[src/rtl/hammu_hamnhan_core.sv]
// rtl/hammu_hamnhan_core.sv - iterative shift-add multiply / exponent engine.
// Define HAMMU_EXP_EN to compile in exponent mode (sel_in=1); otherwise every start multiplies.
module hammu_hamnhan_core #(
  parameter int DATA_W = 16,
  parameter int P_W    = 32
) (
  input  logic              S_AXI_ACLK,
  input  logic              S_AXI_ARESET,
  input  logic [DATA_W-1:0] a_in,
  input  logic [DATA_W-1:0] b_in,
  input  logic              sel_in,
  input  logic              start,
  output logic [P_W-1:0]    p_out,
  output logic              done,
  output logic              busy,
  output logic              ovf
);

  localparam int CNT_W = (DATA_W > 1) ? $clog2(DATA_W) : 1;

  typedef enum logic [1:0] {IDLE, MUL, ACC} state_t;

  state_t            state_q, state_d;
  logic [P_W-1:0]    acc_q, acc_d;
  logic [P_W-1:0]    mcand_q, mcand_d;
  logic [P_W-1:0]    p_q, p_d;
  logic [DATA_W-1:0] mplr_q, mplr_d;
  logic [CNT_W-1:0]  cnt_q, cnt_d;
  logic              done_q, done_d;
  logic              busy_q, busy_d;
  logic              ovf_q, ovf_d;
  logic [P_W:0]      sum;

`ifdef HAMMU_EXP_EN
  logic [DATA_W-1:0] base_q, base_d;
  logic [DATA_W-1:0] iter_q, iter_d;
`else
  logic unused_sel;
  assign unused_sel = sel_in;
`endif

  assign sum = {1'b0, acc_q} + {1'b0, mcand_q};

  always_comb begin
    state_d = state_q;
    acc_d   = acc_q;
    mcand_d = mcand_q;
    mplr_d  = mplr_q;
    cnt_d   = cnt_q;
    p_d     = p_q;
    done_d  = done_q;
    busy_d  = busy_q;
    ovf_d   = ovf_q;
`ifdef HAMMU_EXP_EN
    base_d  = base_q;
    iter_d  = iter_q;
`endif
    case (state_q)
      IDLE: begin
        if (start) begin
          done_d  = 1'b0;
          ovf_d   = 1'b0;
          busy_d  = 1'b1;
          acc_d   = '0;
          mcand_d = P_W'(a_in);
          mplr_d  = b_in;
          cnt_d   = '0;
          state_d = MUL;
`ifdef HAMMU_EXP_EN
          base_d  = a_in;
          iter_d  = DATA_W'(1);
          if (sel_in) begin
            // A^0 completes on the start edge without entering the datapath.
            if (b_in == '0) begin
              p_d     = P_W'(1);
              done_d  = 1'b1;
              busy_d  = 1'b0;
              state_d = IDLE;
            end else begin
              iter_d = b_in;
              mplr_d = DATA_W'(1);
            end
          end
`endif
        end
      end

      MUL: begin
        if (mplr_q[0]) begin
          acc_d = sum[P_W-1:0];
          if (sum[P_W]) ovf_d = 1'b1;
        end
        if (mcand_q[P_W-1] && (mplr_q[DATA_W-1:1] != '0)) ovf_d = 1'b1;
        mcand_d = mcand_q << 1;
        mplr_d  = mplr_q >> 1;
        cnt_d   = cnt_q + 1'b1;
        if (cnt_q == CNT_W'(DATA_W - 1)) state_d = ACC;
      end

      ACC: begin
`ifdef HAMMU_EXP_EN
        // Another power step: feed the truncated partial result back as multiplier.
        if (iter_q != DATA_W'(1)) begin
          iter_d  = iter_q - 1'b1;
          acc_d   = '0;
          mcand_d = P_W'(base_q);
          mplr_d  = acc_q[DATA_W-1:0];
          cnt_d   = '0;
          if ((acc_q >> DATA_W) != '0) ovf_d = 1'b1;
          state_d = MUL;
        end else
`endif
        begin
          p_d     = acc_q;
          done_d  = 1'b1;
          busy_d  = 1'b0;
          state_d = IDLE;
        end
      end

      default: state_d = IDLE;
    endcase
  end

  always_ff @(posedge S_AXI_ACLK or posedge S_AXI_ARESET) begin
    if (S_AXI_ARESET) begin
      state_q <= IDLE;
      acc_q   <= '0;
      mcand_q <= '0;
      mplr_q  <= '0;
      cnt_q   <= '0;
      p_q     <= '0;
      done_q  <= 1'b0;
      busy_q  <= 1'b0;
      ovf_q   <= 1'b0;
`ifdef HAMMU_EXP_EN
      base_q  <= '0;
      iter_q  <= '0;
`endif
    end else begin
      state_q <= state_d;
      acc_q   <= acc_d;
      mcand_q <= mcand_d;
      mplr_q  <= mplr_d;
      cnt_q   <= cnt_d;
      p_q     <= p_d;
      done_q  <= done_d;
      busy_q  <= busy_d;
      ovf_q   <= ovf_d;
`ifdef HAMMU_EXP_EN
      base_q  <= base_d;
      iter_q  <= iter_d;
`endif
    end
  end

  assign p_out = p_q;
  assign done  = done_q;
  assign busy  = busy_q;
  assign ovf   = ovf_q;

endmodule

[config.mk]
export PLATFORM = ihp-sg13g2
export DESIGN_NAME = hammu_hamnhan_core
export DESIGN_NICKNAME = d
export VERILOG_FILES = /design/src/rtl/hammu_hamnhan_core.sv
export SDC_FILE = /design/constraint.sdc
export NUM_CORES = 1
export LEC_CHECK = 0
export BUFFER_PORTS_ARGS = -buffer_cell sg13g2_buf_2
export CAP_MARGIN = 25
export CORE_MARGIN = 24
export CORE_UTILIZATION = 59
export CTS_CLUSTER_SIZE = 6
export DETAILED_ROUTE_END_ITERATION = 16
export GPL_TIMING_DRIVEN = 1
export PLACE_DENSITY = 0.81
export SYNTH_ARGS = -nofsm -noshare
export SYNTH_HDL_FRONTEND = slang
export SYNTH_SLANG_ARGS = --single-unit
[constraint.sdc]
create_clock -name S_AXI_ACLK -period 2.8 [get_ports S_AXI_ACLK]
set_clock_uncertainty 0.05 [all_clocks]
set_input_delay 0.14 -clock S_AXI_ACLK [delete_from_list [all_inputs] [get_ports S_AXI_ACLK]]
set_output_delay 0.14 -clock S_AXI_ACLK [all_outputs]
set_load 0.03 [all_outputs]
# Word level (Yosys, flattened, before mapping)
# Cells that the tools add are included.
[classes]
addsub = 2
eq_ne = 8
muxes = 20
n_reduce_logical = 10
[op_table]
columns = ["cell", "n"]
rows = [
  ["$pmux 32 s2", 2],
  ["$mux 32", 3],
  ["$add 32x32->33", 1],
  ["$pmux 16 s2", 1],
  ["$mux 16", 1],
  ["$reduce_bool 15->1", 1],
  ["$pmux 4 s2", 1],
  ["$ne 2x2->1 const B", 3],
  ["$ne 3x3->1 const B", 2],
  ["$pmux 1 s2", 3],
  ["$reduce_and 2->1", 3],
  ["$mux 1", 5],
  ["$add 4x1->4 const B", 1],
  ["$eq 4x4->1 const B", 1],
  ["$mux 2", 2],
  ["$mux 4", 1],
  ["$pmux 2 s2", 1],
  ["$reduce_and 4->1", 1],
  ["$reduce_bool 2->1", 2],
  ["$reduce_and 3->1", 1],
  ["$eq 2x1->1 const B", 1],
  ["$eq 2x2->1 const B", 1],
  ["$logic_not 2->1", 1],
  ["$logic_and 1x1->1", 1],
]
[word_totals]
ff_bits = 121
out_inout_bits = 35
wordCells = 49

# Depth between registers and ports, before layout
# Gate-level depths: netlist of run 1.
[logic_depth]
depth_word = 5
ltp_mapped = 13
depth_no_buf = 11

# Least setup slack after synthesis of run 1
# Ideal clock, no wire load.
[synth_path]
path_type = "register -> register"
startpoint = "register mcand_q[0]"
endpoint = "register acc_q[30]"
setup_ns = 0.117
t_arrival_ns = 1.758
slack_ns = 0.875
stages_incl_launch_ff = 14
n_path_buf = 2
period_less_slack_ns = 1.925
path_cell_list = "dfrbpq_1 -> buf_8 -> a22oi_1 -> a221oi_1 -> or3_1 -> buf_4 -> a221oi_1 -> a221oi_1 -> a21o_1 -> o21ai_1 -> and4_1 -> xor2_1 -> a21o_1 -> a21o_1"
[synth_via]
elab_chain_len = 3
[synth_rtl]
columns = ["element", "line_no", "text"]
rows = [
  ["from (decl)", "25", "logic [P_W-1:0] mcand_q, mcand_d;"],
  ["from (signal assigned)", "143", "mcand_q <= mcand_d;"],
  ["$add 32x32->33", "42", "assign sum = {1'b0, acc_q} + {1'b0, mcand_q};"],
  ["$mux 32", "89", "if (mplr_q[0]) begin"],
  ["$pmux 32 s2", "58", "case (state_q)"],
  ["to (signal assigned)", "128", "acc_q <= '0;"],
  ["to (signal assigned)", "142", "acc_q <= acc_d;"],
  ["to (decl)", "24", "logic [P_W-1:0] acc_q, acc_d;"],
]
# No other way between the ends. The select of a mux whose other input is x is not followed.
# A chain may end at the register's enable or synchronous reset.

# Final worst setup path of run 1
[layout_path]
startpoint = "register mcand_q[3]"
endpoint = "register acc_q[26]"
# Same word-level chain as after synthesis.

==> results.ini, run 1 <==
[cells_and_area]
seqCellArea_mm2=0.005928
final_common_cell=dfrbpq_1
fin_cells=1007
drive_gt1_share_pct=11.92
final_cell_mix=dfrbpq_1, o21ai_1, nand2_1
area_delta_synth_final_pct=19.48
num_antenna_cells=0
nFillCells=926
nNetsFinal=1038
multi_input_area_mm2=0.006035

[setup_path]
r2r_cells=12
critical_path.max_stage_delay_ns=0.36
crit_fanout=7
crit_path_cell_trace=buf_1 -> nand2_1 -> a221oi_1 -> or3_1 -> a221oi_1 -> a221oi_1 -> a21oi_1 -> o21ai_1 -> a21oi_1 -> nor2_2 -> nand4_1 -> nand4_1
rrSetupSlack_ns=0.41
crit_path_end_kind=register
startpoint_type=register
cp.arrival_ns=2.58
reg2reg_from=mcand_q[3]$_DFFE_PP0P_
path_class=register to register
slowest_stage=a221oi_1
reg2reg_to=acc_q[26]$_DFFE_PP0P_
critPathMostFrequentCell=a221oi_1
crit_family=compound AO/OA/AOI/OAI gates
required_ns=2.99
cp_num_buf_inv=1

[cts]
post_cts_resized=0
cts.sinks=121
insertion_delay_ns=0.37
cts_max_level=5
postCtsSetupBuffers=0
tritoncts=done
cts.path.max_buffers=3
hold_buffers=33
cts.clk_slew.worst_paths_ns=0.03
numCtsBuffers=49
clock_tree.root_cell=buf_8

[route]
wl_metal4_mm=1.495
first_pass_iters=5
via_count=6691
drt-metal2-wl_mm=14.07
viasPerCell=6.644
drt-initial-drc-count=523
routed_wirelength_mm=26.65
detail-route-antenna-nets=0
wl_metal3_mm=11.07
drcViolationCount=0
routedWlPerCell_um=26.46

[logic_synthesis]
synth-compound-area-share_pct=19.11
synth_mux_area_share_pct=5.025
netlist_area_mm2=0.01300
synth_cells=868
synthSimpleGateAreaFrac_pct=18.48
ys_warn_count=1
ys_types=31
ys_seq_area_share_pct=45.60
ys_ff_latch=121
syn-mean-instance-area_um2=14.98
synth_comb_area_leader=compound AO/OA/AOI/OAI gates
synth_xor_area_share_pct=3.797
syn_nets=904
synth_ff_type=dfrbpq_1

[placed_design]
port_buffers=69
dp_hpwl_mm=18.74
gp_congestion=0.5042
placed_cells=918

[power]
peakVddDrop_mv=6.721
p_per_area_mw_per_mm2=543.9
leakagePower_uw=0.4814

[worst_hold_path]
whs_endpoint=mcand_q[11]$_DFFE_PP0P_
worstHoldStart=a_in[11]
hold_depth=4
hp-class=input pin to register

[outcome]
status=finished, violations left
violations=fanout limit

[global_routing]
track_usage_pct=9.247
grt_pass1_vias=6521
grt_pass1_wl_mm=42.76
grt_start_max_net_pins=17
overflow=0
antenna_found_initial=0

[timing]
rsz0062_at_grt=false
setup_tns_ns=0
whs_ns=0.02098
timing.final.max_slew_violations=0
hold_viol_final=0
slew_headroom_pct=85.81
period_minus_slack_ns=2.393
fmax_ghz=0.4179
drv_fanout=1
setup_viol=0
worst_pin_slew_ns=0.3557
timing.final.crit_share_pct=85.45

[floorplan]
initial_core_util_pct=61.02
num_io_pins=71
n_tap_cell=0
fp.dieArea_mm2=0.03859
num_rows=38
fp.coreArea_mm2=0.02130
die_w_um=196.4
dieHeight_um=196.4

[flow_run]
cap_viol_max_count=0

## Yosys cell counts, types with 16 or more instances
library cell | instances | area, um2
nor3_1 | 19 | 172.4
a21o_1 | 31 | 393.7
nand3_1 | 16 | 145.2
and2_1 | 35 | 317.5
xnor2_1 | 25 | 362.9
a221oi_1 | 16 | 232.2
nor2_1 | 58 | 420.9
buf_1 | 84 | 609.6
inv_1 | 60 | 326.6
dfrbpq_1 | 121 | 5928
nand2_1 | 84 | 609.6
a22oi_1 | 40 | 433.9
mux2_1 | 36 | 653.2
o21ai_1 | 98 | 889.1
a21oi_1 | 59 | 535.2
## flip-flops by register name (all words and copies together), names as in the netlist
| signal | cells |
|---|---|
| acc_q | 32 |
| busy | 1 |
| cnt_q | 4 |
| done | 1 |
| mcand_q | 32 |
| mplr_q | 16 |
| ovf | 1 |
| p_out | 32 |
| state_q | 2 |
## logic make-up (layout without fill, tap and decap cells)
kind of cell / Yosys count / after routing
compound gates: 244 / 244
flops: 121 / 121
xor+xnor: 34 / 34
buf+inv: 153 / 292
mux: 36 / 36
simple gates: 280 / 280
## layer usage
| layer | up-vias | GRT usage, % | part of all wire, % |
|---|---|---|---|
| Metal2 | 3084 | 24.40 | 53 |
| Metal4 | 2 | 0.2961 | 5.6 |
| Metal3 | 266 | 13.52 | 42 |
| Metal1 | 3339 | - | - |
| Metal5 | - | 0 | 0.026 |
## area by class of cell
type                            instances  area share (%)
Clock buffer                           49           9.683
Clock inverter                          7          0.2453
Inverter                               60           2.103
Multi-Input combinational cell        594           38.85
Sequential cell                       121           38.16
Timing Repair Buffer                  176           10.96
## report_power, final
group,internal (uW),switching [uW]
logic,963,1460
clock network,1700,695
registers,3170,461
total,5830,2610
## worst max path at each step
stage,start,to,slack [ns],cells past startpoint
after global placement,mcand_q[0]$_DFFE_PP0P_,acc_q[30]$_DFFE_PP0P_,0.58,11
after detailed placement,mcand_q[3]$_DFFE_PP0P_,acc_q[31]$_DFFE_PP0P_,0.51,12
final,mcand_q[3]$_DFFE_PP0P_,acc_q[26]$_DFFE_PP0P_,0.41,12
after floorplan,S_AXI_ARESET,acc_q[0]$_DFFE_PP0P_,0.33,1
after CTS,mcand_q[3]$_DFFE_PP0P_,acc_q[26]$_DFFE_PP0P_,0.45,12
after global routing,mcand_q[3]$_DFFE_PP0P_,acc_q[26]$_DFFE_PP0P_,0.27,12
## metrics by stage
step	utilization [%]	worst slack, ns	area, um2	power [uW]
floorplan	-	0.3300	13000	5374
global placement	63.14	0.5833	13450	5811
detailed placement	63.14	0.5056	13450	5945
CTS	72.91	0.4488	15530	8406
global route	72.91	0.2733	15530	8881
finish	72.91	0.4073	15530	8448
## worst min-delay path, stage by stage
cell and delay, ns:
buf_2 0.05, mux2_1 0.08, nor2_1 0.03, a21oi_1 0.06
Note: power is estimated with default switching activity, not from simulation.
==> inputs of run 2 (changes only) <==
CORE_UTILIZATION = 27   (was 59)
HOLD_SLACK_MARGIN = 0.02   (was default)
PLACE_DENSITY = default   (was 0.81)
TNS_END_PERCENT = 20   (was default)
==> results.ini, run 2 (synthesis gave the netlist of run 1 again) <==
[setup_path]
reg2reg_to=acc_q[31]$_DFFE_PP0P_  ; was acc_q[26]$_DFFE_PP0P_
critical_path.max_stage_delay_ns=0.37  ; was 0.36 ns
crit_family=compound AO/OA/AOI/OAI gates  ; unchanged
critPathMostFrequentCell=a221oi_1  ; unchanged
crit_path_cell_trace=buf_1 -> nand2_1 -> a221oi_1 -> or3_1 -> a221oi_1 -> a221oi_1 -> a21o_1 -> o21ai_1 -> and4_1 -> and2_2 -> or4_1 -> nand4_1  ; was buf_1 -> nand2_1 -> a221oi_1 -> or3_1 -> a221oi_1 -> a221oi_1 -> a21oi_1 -> o21ai_1 -> a21oi_1 -> nor2_2 -> nand4_1 -> nand4_1
slowest_stage=a221oi_1  ; unchanged
rrSetupSlack_ns=0.48  ; was 0.41 ns
crit_fanout=7  ; unchanged
required_ns=3.00  ; was 2.99 ns
critPathLaunch=mcand_q[3]$_DFFE_PP0P_  ; unchanged
path_class=register to register  ; unchanged
r2r_cells=12  ; unchanged
cp.arrival_ns=2.52  ; was 2.58 ns
reg2reg_from=mcand_q[3]$_DFFE_PP0P_  ; unchanged
cp_num_buf_inv=1  ; unchanged
startpoint_type=register  ; unchanged
crit_path_end_kind=register  ; unchanged

[placed_design]
gp_congestion=0.4754  ; was 0.5042
port_buffers=69  ; unchanged
dp_hpwl_mm=19.80  ; was 18.74 mm
placed_area_mm2=0.01346  ; was 0.01345 mm2

[cells_and_area]
num_antenna_cells=0  ; unchanged
area_delta_synth_final_pct=19.69  ; was 19.48%
finish.instance_area_mm2=0.01556  ; was 0.01553 mm2
drive_gt1_share_pct=12.09  ; was 11.92%
nNetsFinal=1040  ; was 1038
final_cell_mix=dfrbpq_1, o21ai_1, nand2_1  ; unchanged
final_common_cell=dfrbpq_1  ; unchanged

[power]
leakagePower_uw=2.073  ; was 0.4814 uW
p_per_area_mw_per_mm2=535.3  ; was 543.9 mW/mm2
peakVddDrop_mv=10.79  ; was 6.721 mV

[floorplan]
num_io_pins=71  ; unchanged
dieHeight_um=267.4  ; was 196.4 um
num_rows=57  ; was 38
fp.coreArea_mm2=0.04726  ; was 0.02130 mm2
fp.dieArea_mm2=0.07152  ; was 0.03859 mm2
initial_core_util_pct=27.51  ; was 61.02%
n_tap_cell=0  ; unchanged
die_w_um=267.4  ; was 196.4 um

[worst_hold_path]
hold_depth=4  ; unchanged
hp-class=input pin to register  ; unchanged
worstHoldStart=a_in[13]  ; was a_in[11]
whs_endpoint=mcand_q[13]$_DFFE_PP0P_  ; was mcand_q[11]$_DFFE_PP0P_

[global_routing]
grt_start_max_net_pins=17  ; unchanged
grt_pass1_wl_mm=41.10  ; was 42.76 mm
antenna_found_initial=0  ; unchanged
overflow=0  ; unchanged
track_usage_pct=4.820  ; was 9.247%
grt_pass1_vias=6340  ; was 6521

[route]
via_count=6243  ; was 6691
routed_wirelength_mm=25.88  ; was 26.65 mm
detail-route-antenna-nets=0  ; unchanged
first_pass_iters=5  ; unchanged
routedWlPerCell_um=25.65  ; was 26.46 um
drt-initial-drc-count=333  ; was 523
drcViolationCount=0  ; unchanged
viasPerCell=6.187  ; was 6.644

[timing]
timing.final.max_slew_violations=0  ; unchanged
setup_viol=0  ; unchanged
timing.final.crit_share_pct=83.01  ; was 85.45%
fmax_ghz=0.4303  ; was 0.4179 GHz
worst_pin_slew_ns=0.4623  ; was 0.3557 ns
slew_headroom_pct=81.56  ; was 85.81%
hold_viol_final=0  ; unchanged
rsz0062_at_grt=false  ; unchanged
setup_tns_ns=0  ; unchanged
drv_fanout=1  ; unchanged
period_minus_slack_ns=2.324  ; was 2.393 ns

[cts]
cts.clk_slew.worst_paths_ns=0.02  ; was 0.03 ns
cts.path.max_buffers=3  ; unchanged
numCtsBuffers=49  ; unchanged
post_cts_resized=0  ; unchanged
cts.sinks=121  ; unchanged
tritoncts=done  ; unchanged
clock_tree.root_cell=buf_8  ; unchanged
insertion_delay_ns=0.37  ; about the same
cts_max_level=5  ; unchanged

[outcome]
status=finished, violations left  ; unchanged
violations=fanout limit  ; unchanged

[flow_run]
cap_viol_max_count=0  ; unchanged

-- run 2: changes by cell type in the layout (fill, tap and decap cells not counted), sizes merged --
| cell | before | now |
|---|---|---|
| buf | 192 | 193 |
| dlygate4sd3 | 33 | 34 |
-- run 2: final cells by class --
class                   instances  area (um2)
fillers                      3110       31700
multi-input cells             594        6035
inverters                      60       326.6
clock inverters                 7       38.10
repair buffers                178        1729
flip-flops and latches        121        5928
clock buffers                  49        1504
-- run 2: worst reg2reg max path, stage by stage (launching register included) --
cell and delay, ns:
dfrbpq_1 0.19, buf_1 0.15, nand2_1 0.08, a221oi_1 0.22, or3_1 0.21, a221oi_1 0.16, a221oi_1 0.37, a21o_1 0.24
o21ai_1 0.07, and4_1 0.11, and2_2 0.11, or4_1 0.20, nand4_1 0.05
-- run 2: repair_timing --
action,4_1_cts,5_1_grt
setup buffers,0,0
endpoints found under the hold margin,33,0
hold buffers,34,0
-- run 2: where the power goes --
group / total [uW] / internal (uW) / switching, uW
clock network: 2360 / 1700 / 660
logic: 2340 / 966 / 1380
registers: 3630 / 3180 / 451
-- run 2: how the worst max path moves through the flow --
stage / cells past startpoint / to / slack, ns
floorplan: 1 / acc_q[0]$_DFFE_PP0P_ / 0.33
global placement: 11 / acc_q[31]$_DFFE_PP0P_ / 0.55
detailed placement: 12 / acc_q[31]$_DFFE_PP0P_ / 0.51
CTS: 12 / acc_q[31]$_DFFE_PP0P_ / 0.48
global route: 11 / acc_q[30]$_DFFE_PP0P_ / 0.29
finish: 12 / acc_q[31]$_DFFE_PP0P_ / 0.48
-- run 2: through the flow --
step / std cells / total power [uW] / utilization [%] / hold slack, ns / worst slack [ns]
2_1_floorplan: 868 / 5374 / - / 0.1989 / 0.3300
3_3_place_gp: 919 / 5911 / 28.48 / 0.2312 / 0.5511
3_5_place_dp: 919 / 5957 / 28.48 / 0.2388 / 0.5146
4_1_cts: 1009 / 8372 / 32.92 / 0.02251 / 0.4809
5_1_grt: 1009 / 8838 / 32.92 / 0.03935 / 0.2869
6_report: 1009 / 8329 / 32.92 / 0.02636 / 0.4758
-- run 2: per-layer routing --
layer,part of all wire (%),vias to the layer above,wire [um],track usage (%)
Metal3,41,117,10700,7.273
Metal4,2.4,0,629,0.01195
Metal1,-,3332,-,-
Metal2,56,2794,14550,12.55
Metal5,0,-,0,0
==> inputs of run 3 (changes only) <==
clock period = 2.2 ns   (was 2.8 ns; I/O delays follow)
==> results.ini, run 3 (synthesis gave the netlist of run 1 again) <==
[cts]
cts.path.max_buffers=3  ; unchanged
numCtsBuffers=49  ; unchanged
cts.clk_slew.worst_paths_ns=0.02  ; about the same
cts.sinks=121  ; unchanged
insertion_delay_ns=0.37  ; about the same
cts_max_level=5  ; unchanged
clock_tree.root_cell=buf_8  ; unchanged
tritoncts=done  ; unchanged

[floorplan]
initial_core_util_pct=27.51  ; unchanged
num_io_pins=71  ; unchanged
fp.dieArea_mm2=0.07152  ; unchanged
die_w_um=267.4  ; unchanged
n_tap_cell=0  ; unchanged
fp.coreArea_mm2=0.04726  ; unchanged
dieHeight_um=267.4  ; unchanged
num_rows=57  ; unchanged

[timing]
drv_fanout=1  ; unchanged
fmax_ghz=0.4820  ; was 0.4303 GHz
hold_viol_final=0  ; unchanged
slew_headroom_pct=83.16  ; was 81.56%
period_minus_slack_ns=2.075  ; was 2.324 ns
fin_ws_ns=0.1252  ; was 0.4758 ns
setup_viol=0  ; unchanged
worst_pin_slew_ns=0.4222  ; was 0.4623 ns
timing.final.crit_share_pct=94.31  ; was 83.01%
rsz0062_at_grt=true  ; was false
timing.final.max_slew_violations=0  ; unchanged

[flow_run]
cap_viol_max_count=0  ; unchanged

[route]
routedWlPerCell_um=26.20  ; was 25.65 um
detail-route-antenna-nets=0  ; unchanged
drcViolationCount=0  ; unchanged
first_pass_iters=5  ; unchanged
drt-initial-drc-count=375  ; was 333
viasPerCell=6.294  ; was 6.187
routed_wirelength_mm=27.48  ; was 25.88 mm
via_count=6602  ; was 6243

[power]
combPwrFrac_pct=29.9  ; was 28.1%
leakagePower_uw=2.054  ; was 2.073 uW
p_int_uw=7526  ; was 5838 uW
p_clk_share_pct=27.9  ; was 28.3%
power_frac_seq_pct=42.1  ; was 43.5%
power.switching_uw=3291  ; was 2489 uW
p_sw_share_pct=30.42  ; was 29.89%
peakVddDrop_mv=9.823  ; was 10.79 mV
p_per_area_mw_per_mm2=679.4  ; was 535.3 mW/mm2

[global_routing]
grt_pass1_vias=6495  ; was 6340
grt_start_max_net_pins=17  ; unchanged
track_usage_pct=5.050  ; was 4.820%
grt_pass1_wl_mm=42.86  ; was 41.10 mm
antenna_found_initial=0  ; unchanged
overflow=0  ; unchanged

[cells_and_area]
multi_input_area_mm2=0.006062  ; was 0.006035 mm2
final_common_cell=dfrbpq_1  ; unchanged
seqCellArea_mm2=0.005948  ; was 0.005928 mm2
final_cell_mix=dfrbpq_1, buf_1, o21ai_1  ; was dfrbpq_1, o21ai_1, nand2_1
fin_cells=1049  ; was 1009
drive_gt1_share_pct=14.01  ; was 12.09%
num_antenna_cells=0  ; unchanged
nNetsFinal=1080  ; was 1040
area_delta_synth_final_pct=22.50  ; was 19.69%
nFillCells=3084  ; was 3110

[setup_path]
slowest_stage=or4_1  ; was a221oi_1
critical_path.max_stage_delay_ns=0.27  ; was 0.37 ns
path_class=register to register  ; unchanged
crit_path_end_kind=register  ; unchanged
critPathMostFrequentCell=or4_1  ; was a221oi_1
cp.arrival_ns=2.27  ; was 2.52 ns
crit_fanout=7  ; unchanged
crit_family=simple AND/OR/NAND/NOR gates  ; was compound AO/OA/AOI/OAI gates
crit_path_cell_trace=or2_1 -> nand3_1 -> or4_1 -> or4_1 -> and2_2 -> a22oi_1 -> nand3_1 -> and4_1 -> and2_2 -> or4_1 -> nand4_1  ; was buf_1 -> nand2_1 -> a221oi_1 -> or3_1 -> a221oi_1 -> a221oi_1 -> a21o_1 -> o21ai_1 -> and4_1 -> and2_2 -> or4_1 -> nand4_1
required_ns=2.39  ; was 3.00 ns
startpoint_type=register  ; unchanged
cp_num_buf_inv=0  ; was 1

[outcome]
violations=fanout limit  ; unchanged
status=finished, violations left  ; unchanged

[placed_design]
dp_slack_ns=0.09498  ; was 0.5146 ns
gp_congestion=0.4768  ; was 0.4754
placed_cells=944  ; was 919
port_buffers=69  ; unchanged
dp_hpwl_mm=21.00  ; was 19.80 mm

[worst_hold_path]
hp-class=input pin to async pin  ; was input pin to register

## run 3: cell count changes in the layout (fill, tap and decap cells not counted), moves of 2 or more
cell / change
buf_1: +33
buf_2: +5
buf_4: +2
dfrbpq_1: -11
dfrbpq_2: +11
inv_1: -2
inv_2: +2
## run 3: area by class of cell
class | instances | area share, %
multi-input combinational | 594 | 38.07
sequential | 121 | 37.35
clock inverter | 7 | 0.2393
timing repair buffer | 218 | 12.83
inverter | 60 | 2.074
clock buffer | 49 | 9.445
## run 3: metal layers
metal	vias to the layer above	wire length [um]	global-route usage (%)
Metal1	3423	-	-
Metal2	2993	15150	13.10
Metal3	182	11350	7.626
Metal4	4	949	0.05376
Metal5	-	22	0
## run 3: power groups by stage
stage | clock (uW) | sequential [uW] | combinational, uW
floorplan | 0 | 4320 | 2510
global placement | 0 | 4560 | 3060
detailed placement | 0 | 4570 | 3120
CTS | 3050 | 4550 | 3180
global route | 3170 | 4650 | 3640
finish | 3020 | 4560 | 3240
## run 3: metrics by stage
step	hold WS, ns	total power, uW	area, um2	TNS, ns	util, %
global route	0.1385	11460	15930	-0.1090	33.69
CTS	0.1264	10790	15770	0	33.36
floorplan	0.1689	6828	13000	0	-
global placement	0.2289	7611	13670	0	28.92
detailed placement	0.2316	7691	13670	0	28.92
finish	0.1197	10820	15930	0	33.69
## run 3: final timing paths
kind                                         start                 endpoint  slack [ns]  cells past startpoint
max                        mcand_q[15]$_DFFE_PP0P_    acc_q[31]$_DFFE_PP0P_        0.13                     11
min                                   S_AXI_ARESET  mcand_q[28]$_DFFE_PP0P_        0.12                      3
max reg2reg                mcand_q[15]$_DFFE_PP0P_    acc_q[31]$_DFFE_PP0P_        0.13                     11
min reg2reg                 mplr_q[14]$_DFFE_PP0P_   mplr_q[14]$_DFFE_PP0P_        0.25                      2
max in group asynchronous             S_AXI_ARESET     acc_q[5]$_DFFE_PP0P_        1.48                      5
min in group S_AXI_ACLK     mplr_q[14]$_DFFE_PP0P_   mplr_q[14]$_DFFE_PP0P_        0.25                      2
## run 3: what timing repair did
item,4_1_cts,5_1_grt
gates resized for setup,0,18
endpoints found under the setup margin,0,12
hold endpoints to repair,34,0
hold buffers,34,0
setup buffers,0,15
## run 3: worst min-delay path: cells and delay by family
kind	cells	cell delay, ns
buf+inv	3	0.29
